**config.mk**
```make
export PLATFORM = asap7
export DESIGN_NAME = ft245_tx_flat
export DESIGN_NICKNAME = d
export VERILOG_FILES = /design/src/rtl/ft245_tx_pkg.sv /design/src/rtl/ft245_tx_if.sv /design/src/rtl/ft245_tx_word_fifo.sv /design/src/rtl/ft245_tx.sv /design/src/flat_wrapper.sv
export SDC_FILE = /design/constraint.sdc
export NUM_CORES = 1
export LEC_CHECK = 0
export ABC_AREA = 1
export BUFFER_PORTS_ARGS = -buffer_cell BUFx2_ASAP7_75t_R
export CORE_ASPECT_RATIO = 0.75
export CORE_MARGIN = 1.2
export CORE_UTILIZATION = 65
export CORNER = BC
export CTS_BUF_LIST = BUFx8_ASAP7_75t_R BUFx16f_ASAP7_75t_R
export CTS_CLUSTER_DIAMETER = 30
export DETAILED_ROUTE_END_ITERATION = 6
export PLACE_DENSITY = 0.9
export SLEW_MARGIN = 10
export SYNTH_ARGS = -nofsm -noshare
export SYNTH_HDL_FRONTEND = slang
export SYNTH_HIERARCHICAL = 1
export SYNTH_MINIMUM_KEEP_SIZE = 0
export SYNTH_SLANG_ARGS = --single-unit
```
**constraint.sdc**
```tcl
# times in ps, capacitances in fF
create_clock -name clk -period 900 [get_ports clk]
set_input_delay 135 -clock clk [delete_from_list [all_inputs] [get_ports clk]]
set_output_delay 135 -clock clk [all_outputs]
set_load 10 [all_outputs]
```
**src/rtl/ft245_tx_pkg.sv**
```systemverilog
// Shared constants and types for the FT245 synchronous-mode transmit stage.
// Holds the frame sync bytes, the FSM state encoding and the byte-count helper.
package ft245_tx_pkg;

  localparam logic [7:0] SYNC0 = 8'hA5;
  localparam logic [7:0] SYNC1 = 8'h5A;

  typedef enum logic [1:0] {
    ST_IDLE = 2'd0,
    ST_HDR0 = 2'd1,
    ST_HDR1 = 2'd2,
    ST_DATA = 2'd3
  } tx_state_e;

  // Bytes needed to carry one FFT word, MSB zero-extended to a byte boundary.
  function automatic int nbytes(input int width);
    return (width + 7) / 8;
  endfunction

endpackage

```
**src/rtl/ft245_tx_if.sv**
```systemverilog
// Word-input and FT245 bus bundle for ft245_tx.
// The slave modport is the transmitter; the master modport is the FFT/FTDI environment.
interface ft245_tx_if #(
  parameter int DATA_WIDTH = 24
);

  logic [DATA_WIDTH-1:0] din;
  logic                  din_valid;
  logic                  din_last;
  logic                  ft_txe_n;
  logic                  ft_wr_n;
  logic [7:0]            ft_data;
  logic                  ft245_empty;
  logic                  overflow;

  modport master (
    output din,
    output din_valid,
    output din_last,
    output ft_txe_n,
    input  ft_wr_n,
    input  ft_data,
    input  ft245_empty,
    input  overflow
  );

  modport slave (
    input  din,
    input  din_valid,
    input  din_last,
    input  ft_txe_n,
    output ft_wr_n,
    output ft_data,
    output ft245_empty,
    output overflow
  );

endinterface

```
**src/rtl/ft245_tx_word_fifo.sv**
```systemverilog
// Synchronous word FIFO with a registered read port that always holds the head entry.
// The caller must only push when not full or when popping in the same cycle.
module ft245_tx_word_fifo #(
  parameter int WIDTH = 25,
  parameter int AW    = 4
) (
  input  logic             clk,
  input  logic             rst_n,
  input  logic             push_i,
  input  logic [WIDTH-1:0] wr_data_i,
  input  logic             pop_i,
  output logic [WIDTH-1:0] rd_data_o,
  output logic             full_o,
  output logic             empty_o
);

  localparam int DEPTH = 1 << AW;

  logic [WIDTH-1:0] mem [DEPTH];
  logic [WIDTH-1:0] rd_data_q;
  logic [AW-1:0]    wr_ptr_q, wr_ptr_d;
  logic [AW-1:0]    rd_ptr_q, rd_ptr_d;
  logic [AW:0]      count_q, count_d;

  always_comb begin
    wr_ptr_d = push_i ? wr_ptr_q + AW'(1) : wr_ptr_q;
    rd_ptr_d = pop_i  ? rd_ptr_q + AW'(1) : rd_ptr_q;
    count_d  = count_q;
    if (push_i && !pop_i) begin
      count_d = count_q + (AW+1)'(1);
    end else if (!push_i && pop_i) begin
      count_d = count_q - (AW+1)'(1);
    end
  end

  always_ff @(posedge clk) begin
    if (!rst_n) begin
      wr_ptr_q <= '0;
      rd_ptr_q <= '0;
      count_q  <= '0;
    end else begin
      wr_ptr_q <= wr_ptr_d;
      rd_ptr_q <= rd_ptr_d;
      count_q  <= count_d;
    end
  end

  // Read the next head address; forward the write when it lands on that slot
  // (empty buffer, or a single entry being replaced in the same cycle).
  always_ff @(posedge clk) begin
    if (push_i) begin
      mem[wr_ptr_q] <= wr_data_i;
    end
    if (push_i && (wr_ptr_q == rd_ptr_d)) begin
      rd_data_q <= wr_data_i;
    end else begin
      rd_data_q <= mem[rd_ptr_d];
    end
  end

  assign rd_data_o = rd_data_q;
  assign full_o    = count_q[AW];
  assign empty_o   = (count_q == '0);

endmodule

```
**src/rtl/ft245_tx.sv**
```systemverilog
// FT245 synchronous-mode transmitter: buffers FFT words, frames them with a
// two-byte sync header and streams them MSB byte first to the FT2232H.
module ft245_tx
  import ft245_tx_pkg::*;
#(
  parameter int DATA_WIDTH     = 24,
  parameter int BUF_ADDR_WIDTH = 4
) (
  input logic         clk,
  input logic         rst_n,
  ft245_tx_if.slave   tx_if
);

  localparam int NBYTES = nbytes(DATA_WIDTH);
  localparam int SR_W   = NBYTES * 8;
  localparam int CNT_W  = (NBYTES > 1) ? $clog2(NBYTES) : 1;
  localparam int FW     = DATA_WIDTH + 1;

  tx_state_e        state_q;
  logic             frame_open_q;
  logic             last_q;
  logic             overflow_q;
  logic [7:0]       ft_data_q;
  logic [SR_W-1:0]  shreg_q;
  logic [CNT_W-1:0] cnt_q;

  logic             fifo_full;
  logic             fifo_empty;
  logic             push;
  logic             pop;
  logic             xfer;
  logic             final_byte;
  logic [FW-1:0]    rd_word;
  logic [SR_W-1:0]  rd_ext;

  ft245_tx_word_fifo #(
    .WIDTH (FW),
    .AW    (BUF_ADDR_WIDTH)
  ) u_fifo (
    .clk       (clk),
    .rst_n     (rst_n),
    .push_i    (push),
    .wr_data_i ({tx_if.din_last, tx_if.din}),
    .pop_i     (pop),
    .rd_data_o (rd_word),
    .full_o    (fifo_full),
    .empty_o   (fifo_empty)
  );

  // A byte is pending in every non-idle state, so a transfer is simply "not idle and TXE low".
  assign xfer       = (state_q != ST_IDLE) && !tx_if.ft_txe_n;
  assign final_byte = (cnt_q == '0);
  assign rd_ext     = SR_W'(rd_word[DATA_WIDTH-1:0]);

  always_comb begin
    pop = 1'b0;
    case (state_q)
      ST_IDLE: pop = !fifo_empty && frame_open_q;
      ST_HDR1: pop = xfer;
      ST_DATA: pop = xfer && final_byte && !last_q && !fifo_empty;
      default: pop = 1'b0;
    endcase
  end

  // A pop frees a slot this cycle, so a full buffer can still take a word alongside it.
  assign push = tx_if.din_valid && (!fifo_full || pop);

  always_ff @(posedge clk) begin
    if (!rst_n) begin
      state_q      <= ST_IDLE;
      frame_open_q <= 1'b0;
      last_q       <= 1'b0;
      ft_data_q    <= '0;
      shreg_q      <= '0;
      cnt_q        <= '0;
    end else if (pop) begin
      ft_data_q    <= rd_ext[SR_W-1 -: 8];
      shreg_q      <= rd_ext << 8;
      cnt_q        <= CNT_W'(NBYTES - 1);
      last_q       <= rd_word[DATA_WIDTH];
      frame_open_q <= 1'b1;
      state_q      <= ST_DATA;
    end else begin
      case (state_q)
        ST_IDLE: begin
          if (!fifo_empty) begin
            state_q   <= ST_HDR0;
            ft_data_q <= SYNC0;
          end
        end
        ST_HDR0: begin
          if (xfer) begin
            state_q   <= ST_HDR1;
            ft_data_q <= SYNC1;
          end
        end
        ST_DATA: begin
          if (xfer) begin
            if (!final_byte) begin
              ft_data_q <= shreg_q[SR_W-1 -: 8];
              shreg_q   <= shreg_q << 8;
              cnt_q     <= cnt_q - CNT_W'(1);
            end else begin
              // Final byte without a follow-on pop: close the frame or go idle.
              if (last_q) begin
                frame_open_q <= 1'b0;
              end
              if (fifo_empty) begin
                state_q <= ST_IDLE;
              end else if (last_q) begin
                state_q   <= ST_HDR0;
                ft_data_q <= SYNC0;
              end
            end
          end
        end
        default: ;
      endcase
    end
  end

  always_ff @(posedge clk) begin
    if (!rst_n) begin
      overflow_q <= 1'b0;
    end else if (tx_if.din_valid && fifo_full && !pop) begin
      overflow_q <= 1'b1;
    end
  end

  assign tx_if.ft_wr_n     = !xfer;
  assign tx_if.ft_data     = ft_data_q;
  assign tx_if.ft245_empty = (state_q == ST_IDLE) && fifo_empty;
  assign tx_if.overflow    = overflow_q;

endmodule

```
**src/flat_wrapper.sv**
```systemverilog
// flat-port wrapper written by rule: the top's interface ports become plain ports
module ft245_tx_flat import ft245_tx_pkg::*;
#(
  parameter int DATA_WIDTH     = 24,
  parameter int BUF_ADDR_WIDTH = 4
)
  (clk, rst_n, tx_if_din, tx_if_din_valid, tx_if_din_last, tx_if_ft_txe_n, tx_if_ft_wr_n, tx_if_ft_data, tx_if_ft245_empty, tx_if_overflow);
  ft245_tx_if #(.DATA_WIDTH(DATA_WIDTH)) tx_if_i ();
  input logic clk;
  input logic rst_n;
  input wire logic [$bits(tx_if_i.din)-1:0] tx_if_din;
  input wire logic [$bits(tx_if_i.din_valid)-1:0] tx_if_din_valid;
  input wire logic [$bits(tx_if_i.din_last)-1:0] tx_if_din_last;
  input wire logic [$bits(tx_if_i.ft_txe_n)-1:0] tx_if_ft_txe_n;
  output wire logic [$bits(tx_if_i.ft_wr_n)-1:0] tx_if_ft_wr_n;
  output wire logic [$bits(tx_if_i.ft_data)-1:0] tx_if_ft_data;
  output wire logic [$bits(tx_if_i.ft245_empty)-1:0] tx_if_ft245_empty;
  output wire logic [$bits(tx_if_i.overflow)-1:0] tx_if_overflow;
  assign tx_if_i.din = tx_if_din;
  assign tx_if_i.din_valid = tx_if_din_valid;
  assign tx_if_i.din_last = tx_if_din_last;
  assign tx_if_i.ft_txe_n = tx_if_ft_txe_n;
  assign tx_if_ft_wr_n = tx_if_i.ft_wr_n;
  assign tx_if_ft_data = tx_if_i.ft_data;
  assign tx_if_ft245_empty = tx_if_i.ft245_empty;
  assign tx_if_overflow = tx_if_i.overflow;
  ft245_tx #(.DATA_WIDTH(DATA_WIDTH), .BUF_ADDR_WIDTH(BUF_ADDR_WIDTH)) u_core (.clk(clk), .rst_n(rst_n), .tx_if(tx_if_i));
endmodule
```
# Word level (Yosys, flattened, before mapping)
# Memory sizes are Yosys's and may differ from the RTL's. A register that Yosys moved wholly into a read port is not among the register bits.
# Index checks and enable logic that the tools add are counted.
# totals
reg_bits,44
ramBits,400
input_bits,29
n_memories,1
# op_classes
n_addsub,5
n_eq_ne,11
n_mux,35
bitwise,2
reduce_logical,35
# mem_list
memory,words,word_bits,rd,rd_ports_with_merged_regs,wr,line_no,rtl
u_core.u_fifo.mem,16,25,1,1,1,ft245_tx_word_fifo.sv:19,logic [WIDTH-1:0] mem [DEPTH];
# op_table
operator,count
$mux 24,4
$mux 8,7
$pmux 8 s3,1
$mux 2,11
$reduce_and 6->1,2
$reduce_bool 2->1,6
$logic_and 1x1->1,11
$mux 5,2
$ne 3x1->1 const B,3
$add 4x1->4 const B,2
$logic_not 1->1,7
$mux 1,7
$pmux 2 s3,1
$reduce_and 3->1,2
$add 5x1->5 const B,1
$logic_not 5->1,1
$sub 5x1->5 const B,1
$eq 2x2->1 const B,2
$logic_not 2->1,2
$mux 4,1
$ne 4x1->1 const B,1
$ne 4x2->1 const B,1
$ne 4x4->1 const B,1
$reduce_and 4->1,1
9 further kinds,10

# Longest topological paths before layout
# depth
depth_word,12
mapped_depth,17
depth_no_buf,15

# Hierarchy
# The synthesis kept the hierarchy.
# by_module_without_submodules
module,n_inst,cells_per_inst,area_per_inst_um2
ft245_tx_word_fifo,1,2292,298.205
ft245_tx,1,219,26.084

# Worst setup path after synthesis
# Ideal clock, no wire load.
# synth_timing
path_type,input port to flip-flop
from,in tx_if_ft_txe_n
to,reg u_core.u_fifo.count_q[2]
setup_time_ps,15.4
arrival_time_ps,410.8
slack_ps,473.8
cell_stages,15
n_path_buf,2
cell_sequence,AOI21x1 > NAND2x1 > OAI21x1 > AOI21x1 > INVx3 > BUFx3 > OA21x2 > BUFx6f > INVx1 > NOR2x1 > FAx1 > NOR2x1 > AO21x1 > AND2x2 > NOR2x1
# synth_via
elab_chain_cells,11
elab_cells_between_ends,14
# synth_rtl
item,line_no,rtl
start: declaration,flat_wrapper.sv:14,input wire logic [$bits(tx_if_i.ft_txe_n)-1:0] tx_if_ft_txe_n;
$logic_not 1->1 *,ft245_tx.sv:51,assign xfer = (state_q != ST_IDLE) && !tx_if.ft_txe_n;
$logic_and 1x1->1 *,ft245_tx.sv:51,
$logic_and 1x1->1 (3 in series),ft245_tx.sv:60,ST_DATA: pop = xfer && final_byte && !last_q && !fifo_empty;
$pmux 1 s3 *,ft245_tx.sv:57,case (state_q)
named net u_core.pop,ft245_tx.sv:30,logic pop;
$logic_or 1x1->1 *,ft245_tx.sv:66,assign push = tx_if.din_valid && (!fifo_full || pop);
$logic_and 1x1->1 *,ft245_tx.sv:66,
named net u_core.push,ft245_tx.sv:29,logic push;
$logic_not 1->1,ft245_tx_word_fifo.sv:31,end else if (!push_i && pop_i) begin
$logic_and 1x1->1,ft245_tx_word_fifo.sv:31,
$reduce_bool 2->1 (no line),--,
end signal: assignment,ft245_tx_word_fifo.sv:44,count_q <= count_d;
end: declaration,ft245_tx_word_fifo.sv:23,"logic [AW:0] count_q, count_d;"
# Mark *: on every way through the listed nets, which the timed path passes. The rest lies on a longest branch.
# A chain may end at the register's enable or synchronous reset.

# Worst setup path after layout
# layout_timing
from,reg u_core.state_q[0]
to,mem u_core.u_fifo.mem[3][2]
# layout_via
elab_chain_cells,10
elab_cells_between_ends,13
# layout_rtl
item,line_no,rtl
start: declaration,ft245_tx.sv:19,tx_state_e state_q;
start signal: assignment,ft245_tx.sv:70,state_q <= ST_IDLE;
start signal: assignment,ft245_tx.sv:82,state_q <= ST_DATA;
start signal: assignment,ft245_tx.sv:87,state_q <= ST_HDR0;
$reduce_bool 2->1,ft245_tx.sv:51,
$logic_and 1x1->1,ft245_tx.sv:51,
$logic_and 1x1->1 (3 in series),ft245_tx.sv:60,
$pmux 1 s3 *,ft245_tx.sv:57,
$logic_or 1x1->1 *,ft245_tx.sv:66,
$logic_and 1x1->1 *,ft245_tx.sv:66,
named net u_core.push,ft245_tx.sv:29,
$mux 1 *,ft245_tx_word_fifo.sv:51,if (push_i) begin
$mux 1 (implied by the code) *,ft245_tx_word_fifo.sv:52,mem[wr_ptr_q] <= wr_data_i;
end: declaration,ft245_tx_word_fifo.sv:19,
# Marks and branches as above.

==> metrics.cfg <==
[layout]
final_common_cell=NAND2x1_ASAP7_75t_R
final_area_sq_um=324
antenna_cells=0
fraction_of_final_layout_cells_sized_beyond_drive_strength_1_pct=20.4
finalNetCount=2413
area.growth.synth_to_final_pct=0.0450
post_layout_nonfiller_instances=2576
most-common-layout-cells=NAND2x1_ASAP7_75t_R, DFFHQNx1_ASAP7_75t_R, OA21x2_ASAP7_75t_R

[worst_setup_path]
ff2ff_path_depth=9
worst_r2r_endpoint=u_core/u_fifo/mem[3][2]$_DFFE_PP_
worst_path_largest_cell_delay_ps=92
crit_path_end_kind=flip-flop
worst_path_max_delay_cell=NAND2x2_ASAP7_75t_R
reg2reg_setup_slack_ps=401
cell_class_contributing_the_biggest_share_of_worst_path_delay=simple AND/OR/NAND/NOR gates
worstPathCellList=NOR2x2 -> NAND2x1 -> OAI21x1 -> AOI21x1 -> INVx3 -> OA21x2 -> AND3x1 -> NAND2x2 -> OA21x2
most_common_cell_type_on_the_critical_path=OA21x2_ASAP7_75t_R
timing.critical_path.arrival_ps=559
cp_num_buf_inv=1
cp-start-kind=flip-flop
crit_path_kind=reg2reg
crit_path_max_fanout=50
timing.critical_path.required_ps=960
critical_path.reg2reg.startpoint=u_core/state_q[0]$_SDFFE_PN0P_

[power]
power.ir.vdd_worst_mv=2.70
p_leak_nw=212
cellPowerDensity_mw_per_mm2=7060

[synthesis]
synth.top_cells.by_area=DFFHQNx1_ASAP7_75t_R, NAND2x1_ASAP7_75t_R, AOI21x1_ASAP7_75t_R, OA21x2_ASAP7_75t_R, OAI21x1_ASAP7_75t_R
yosysSeqAreaShare_pct=40.3
ys_types=29
mappedNetlistArea_sq_um=324
synth_top_cell_by_area=DFFHQNx1_ASAP7_75t_R
post_synth_inst_count=2511
synthAdderAreaFrac_pct=0.0629
synth_simple_gate_area_share_pct=20.7
synth-compound-area-share_pct=31.0
synth_comb_area_leader=compound AO/OA/AOI/OAI gates
synthDominantCellAreaShare_pct=40.3
synth_warnings=34
number_of_register_bits_inferred_by_synthesis=448
synth_fp_nets=2541
xor_xnor_share_of_the_synthesized_area_pct=0.198
synthesis.area_per_instance_sq_um=0.129

[sta]
timing.max_slew.rel_slack_pct=18.6
clock-skew-final_ps=8.46
report.final.slew_viol_count=0
period_share_pct=55.4
hold_viol_final=0
fmax_mhz=2000
fin_tns_setup_ps=0
rsz0062_at_grt=no
max_slew.worst_pin.slew_ps=260
setup-violations-final=0
min_period_ps=499

[status]
run_status=complete, no violations

[global_route]
grt_overflow=0
grt_usage_pct=11.9
first_global_vias=19156
maximum_number_of_pins_on_one_net_before_global_route_repair=112
global_route_wire_length_before_repair_um=9760

[drt]
post-route-drc-count=0
avgViaCountPerCell=8.04
postRouteWirelength_um=6180
vias=20701
route.m3.wl_um=3050
drt_pre_antenna_iters=4
detailroute.wirelength.m4_um=685
drt_iter0_markers=458
final_antenna_net_count=0
wl_m2_um=2320
routed_wire_length_per_instance_um=2.40

[die]
core_area_sq_um=493
die_w_um=28.2
die_h_um=21.7
design.die.area_sq_um=613
floorplan.io_pins=40
number_of_rows_in_the_core_area=71
initial_core_util_pct=65.8

[place]
gp_congestion=0.580
dp.cells=2538
placed_area_sq_um=316
dp_hpwl_um=3650
place.port_buffers=39

[clock_tree]
cts_buffers=21
cts.hold.buffers_added=0
clk_path_buf_depth=3
cts-htree-levels=1
cts.clk_slew.worst_paths_ps=15
clkLatencyLatePin_ps=71
tritoncts=built
post_cts.repair.setup_buffers=0
clockRootBuffer=BUFx8_ASAP7_75t_R
cts.sinks=448
cts_repair_resize_count=0

[min_path]
holdPathStages=1
holdCritStartpoint=u_core/u_fifo/rd_ptr_q[3]$_SDFF_PN0_
hp-class=reg2reg

[flow_run]
max_cap_viol_count=0

## final cells by class
cell class | instances | area [sq um]
well taps | 178 | 5.19
fillers | 2289 | 168
repair buffers | 50 | 4.04
inverters | 168 | 7.52
clock inverters | 13 | 1.02
clock buffers | 25 | 7.14
flip-flops and latches | 448 | 131
multi-input cells | 1694 | 169
## per-layer routing
metal | vias to the layer above | track usage, % | share of wire, %
M1 | 7915 | - | -
M7 | - | 0 | 0
M4 | 111 | 2.15 | 11
M2 | 11387 | 29.1 | 37
M3 | 1288 | 24.9 | 49
M5 | 0 | 1.50 | 2.0
M6 | 0 | 0 | 0
## synth_stat cells
library cell,number
XNOR2x2_ASAP7_75t_R,1
INVx3_ASAP7_75t_R,2
NAND2x2_ASAP7_75t_R,13
NOR2x2_ASAP7_75t_R,4
OAI21x1_ASAP7_75t_R,117
AOI211x1_ASAP7_75t_R,1
AND2x2_ASAP7_75t_R,28
AO21x2_ASAP7_75t_R,8
BUFx5_ASAP7_75t_R,1
BUFx6f_ASAP7_75t_R,19
NAND3x1_ASAP7_75t_R,3
AND4x1_ASAP7_75t_R,1
AND3x4_ASAP7_75t_R,3
BUFx3_ASAP7_75t_R,66
XOR2x2_ASAP7_75t_R,3
DFFHQNx1_ASAP7_75t_R,448
FAx1_ASAP7_75t_R,1
AOI21x1_ASAP7_75t_R,316
AOI22x1_ASAP7_75t_R,13
BUFx4_ASAP7_75t_R,1
BUFx4f_ASAP7_75t_R,12
NOR2x1_ASAP7_75t_R,144
INVx2_ASAP7_75t_R,5
INVx1_ASAP7_75t_R,161
AND3x1_ASAP7_75t_R,36
OA21x2_ASAP7_75t_R,330
AO21x1_ASAP7_75t_R,153
BUFx2_ASAP7_75t_R,102
NAND2x1_ASAP7_75t_R,519
## cell families after synthesis
kind of cell,after synthesis
adders and majority gates,1
DFF,448
and+or+nand+nor,751
AOI/OAI and AO/OA,938
buffers and inverters,369
xor gates and xnor gates,4
## flip-flops by register name (all words and copies together), names as in the netlist, named ones only
register / cells
u_core/u_fifo/mem: 400
u_core/shreg_q: 16
u_core/tx_if.ft_data: 8
u_core/u_fifo/count_q: 5
u_core/u_fifo/rd_ptr_q: 4
u_core/u_fifo/wr_ptr_q: 4
u_core/cnt_q: 2
u_core/state_q: 2
u_core/frame_open_q: 1
u_core/last_q: 1
u_core/tx_if.overflow: 1
## stage by stage
stage | hold slack, ps | total power, W | setup slack (ps) | util [%]
floorplan | 43.0 | 0.00175 | 474 | -
finish | 42.8 | 0.00229 | 401 | 65.8
detailed placement | 44.4 | 0.00181 | 359 | 64.2
CTS | 41.2 | 0.00228 | 414 | 65.8
global placement | 44.1 | 0.00180 | 367 | 64.2
global route | 41.7 | 0.00234 | 388 | 65.8
## how the worst max path moves through the flow
| stage | from | slack (ps) | cells after the start | endpoint |
|---|---|---|---|---|
| finish | u_core/state_q[0]$_SDFFE_PN0P_ | 401 | 9 | u_core/u_fifo/mem[3][2]$_DFFE_PP_ |
| CTS | u_core/state_q[0]$_SDFFE_PN0P_ | 414 | 9 | u_core/u_fifo/mem[0][17]$_DFFE_PP_ |
| floorplan | tx_if_ft_txe_n | 474 | 15 | u_core/u_fifo/count_q[2]$_SDFFE_PN0P_ |
| global route | u_core/state_q[0]$_SDFFE_PN0P_ | 388 | 9 | u_core/u_fifo/mem[3][3]$_DFFE_PP_ |
| detailed placement | tx_if_ft_txe_n | 359 | 11 | u_core/u_fifo/mem[0][21]$_DFFE_PP_ |
| global placement | tx_if_ft_txe_n | 367 | 11 | u_core/u_fifo/mem[3][21]$_DFFE_PP_ |
## power breakdown
group / internal [W] / switching (W) / total [W] / leakage [nW]
clock network: 0.000232 / 0.000264 / 0.000496 / 7.83
registers: 0.000955 / 0.0000967 / 0.00105 / 62.9
logic: 0.000318 / 0.000426 / 0.000744 / 141
Note: power is estimated with default switching activity, not from simulation.
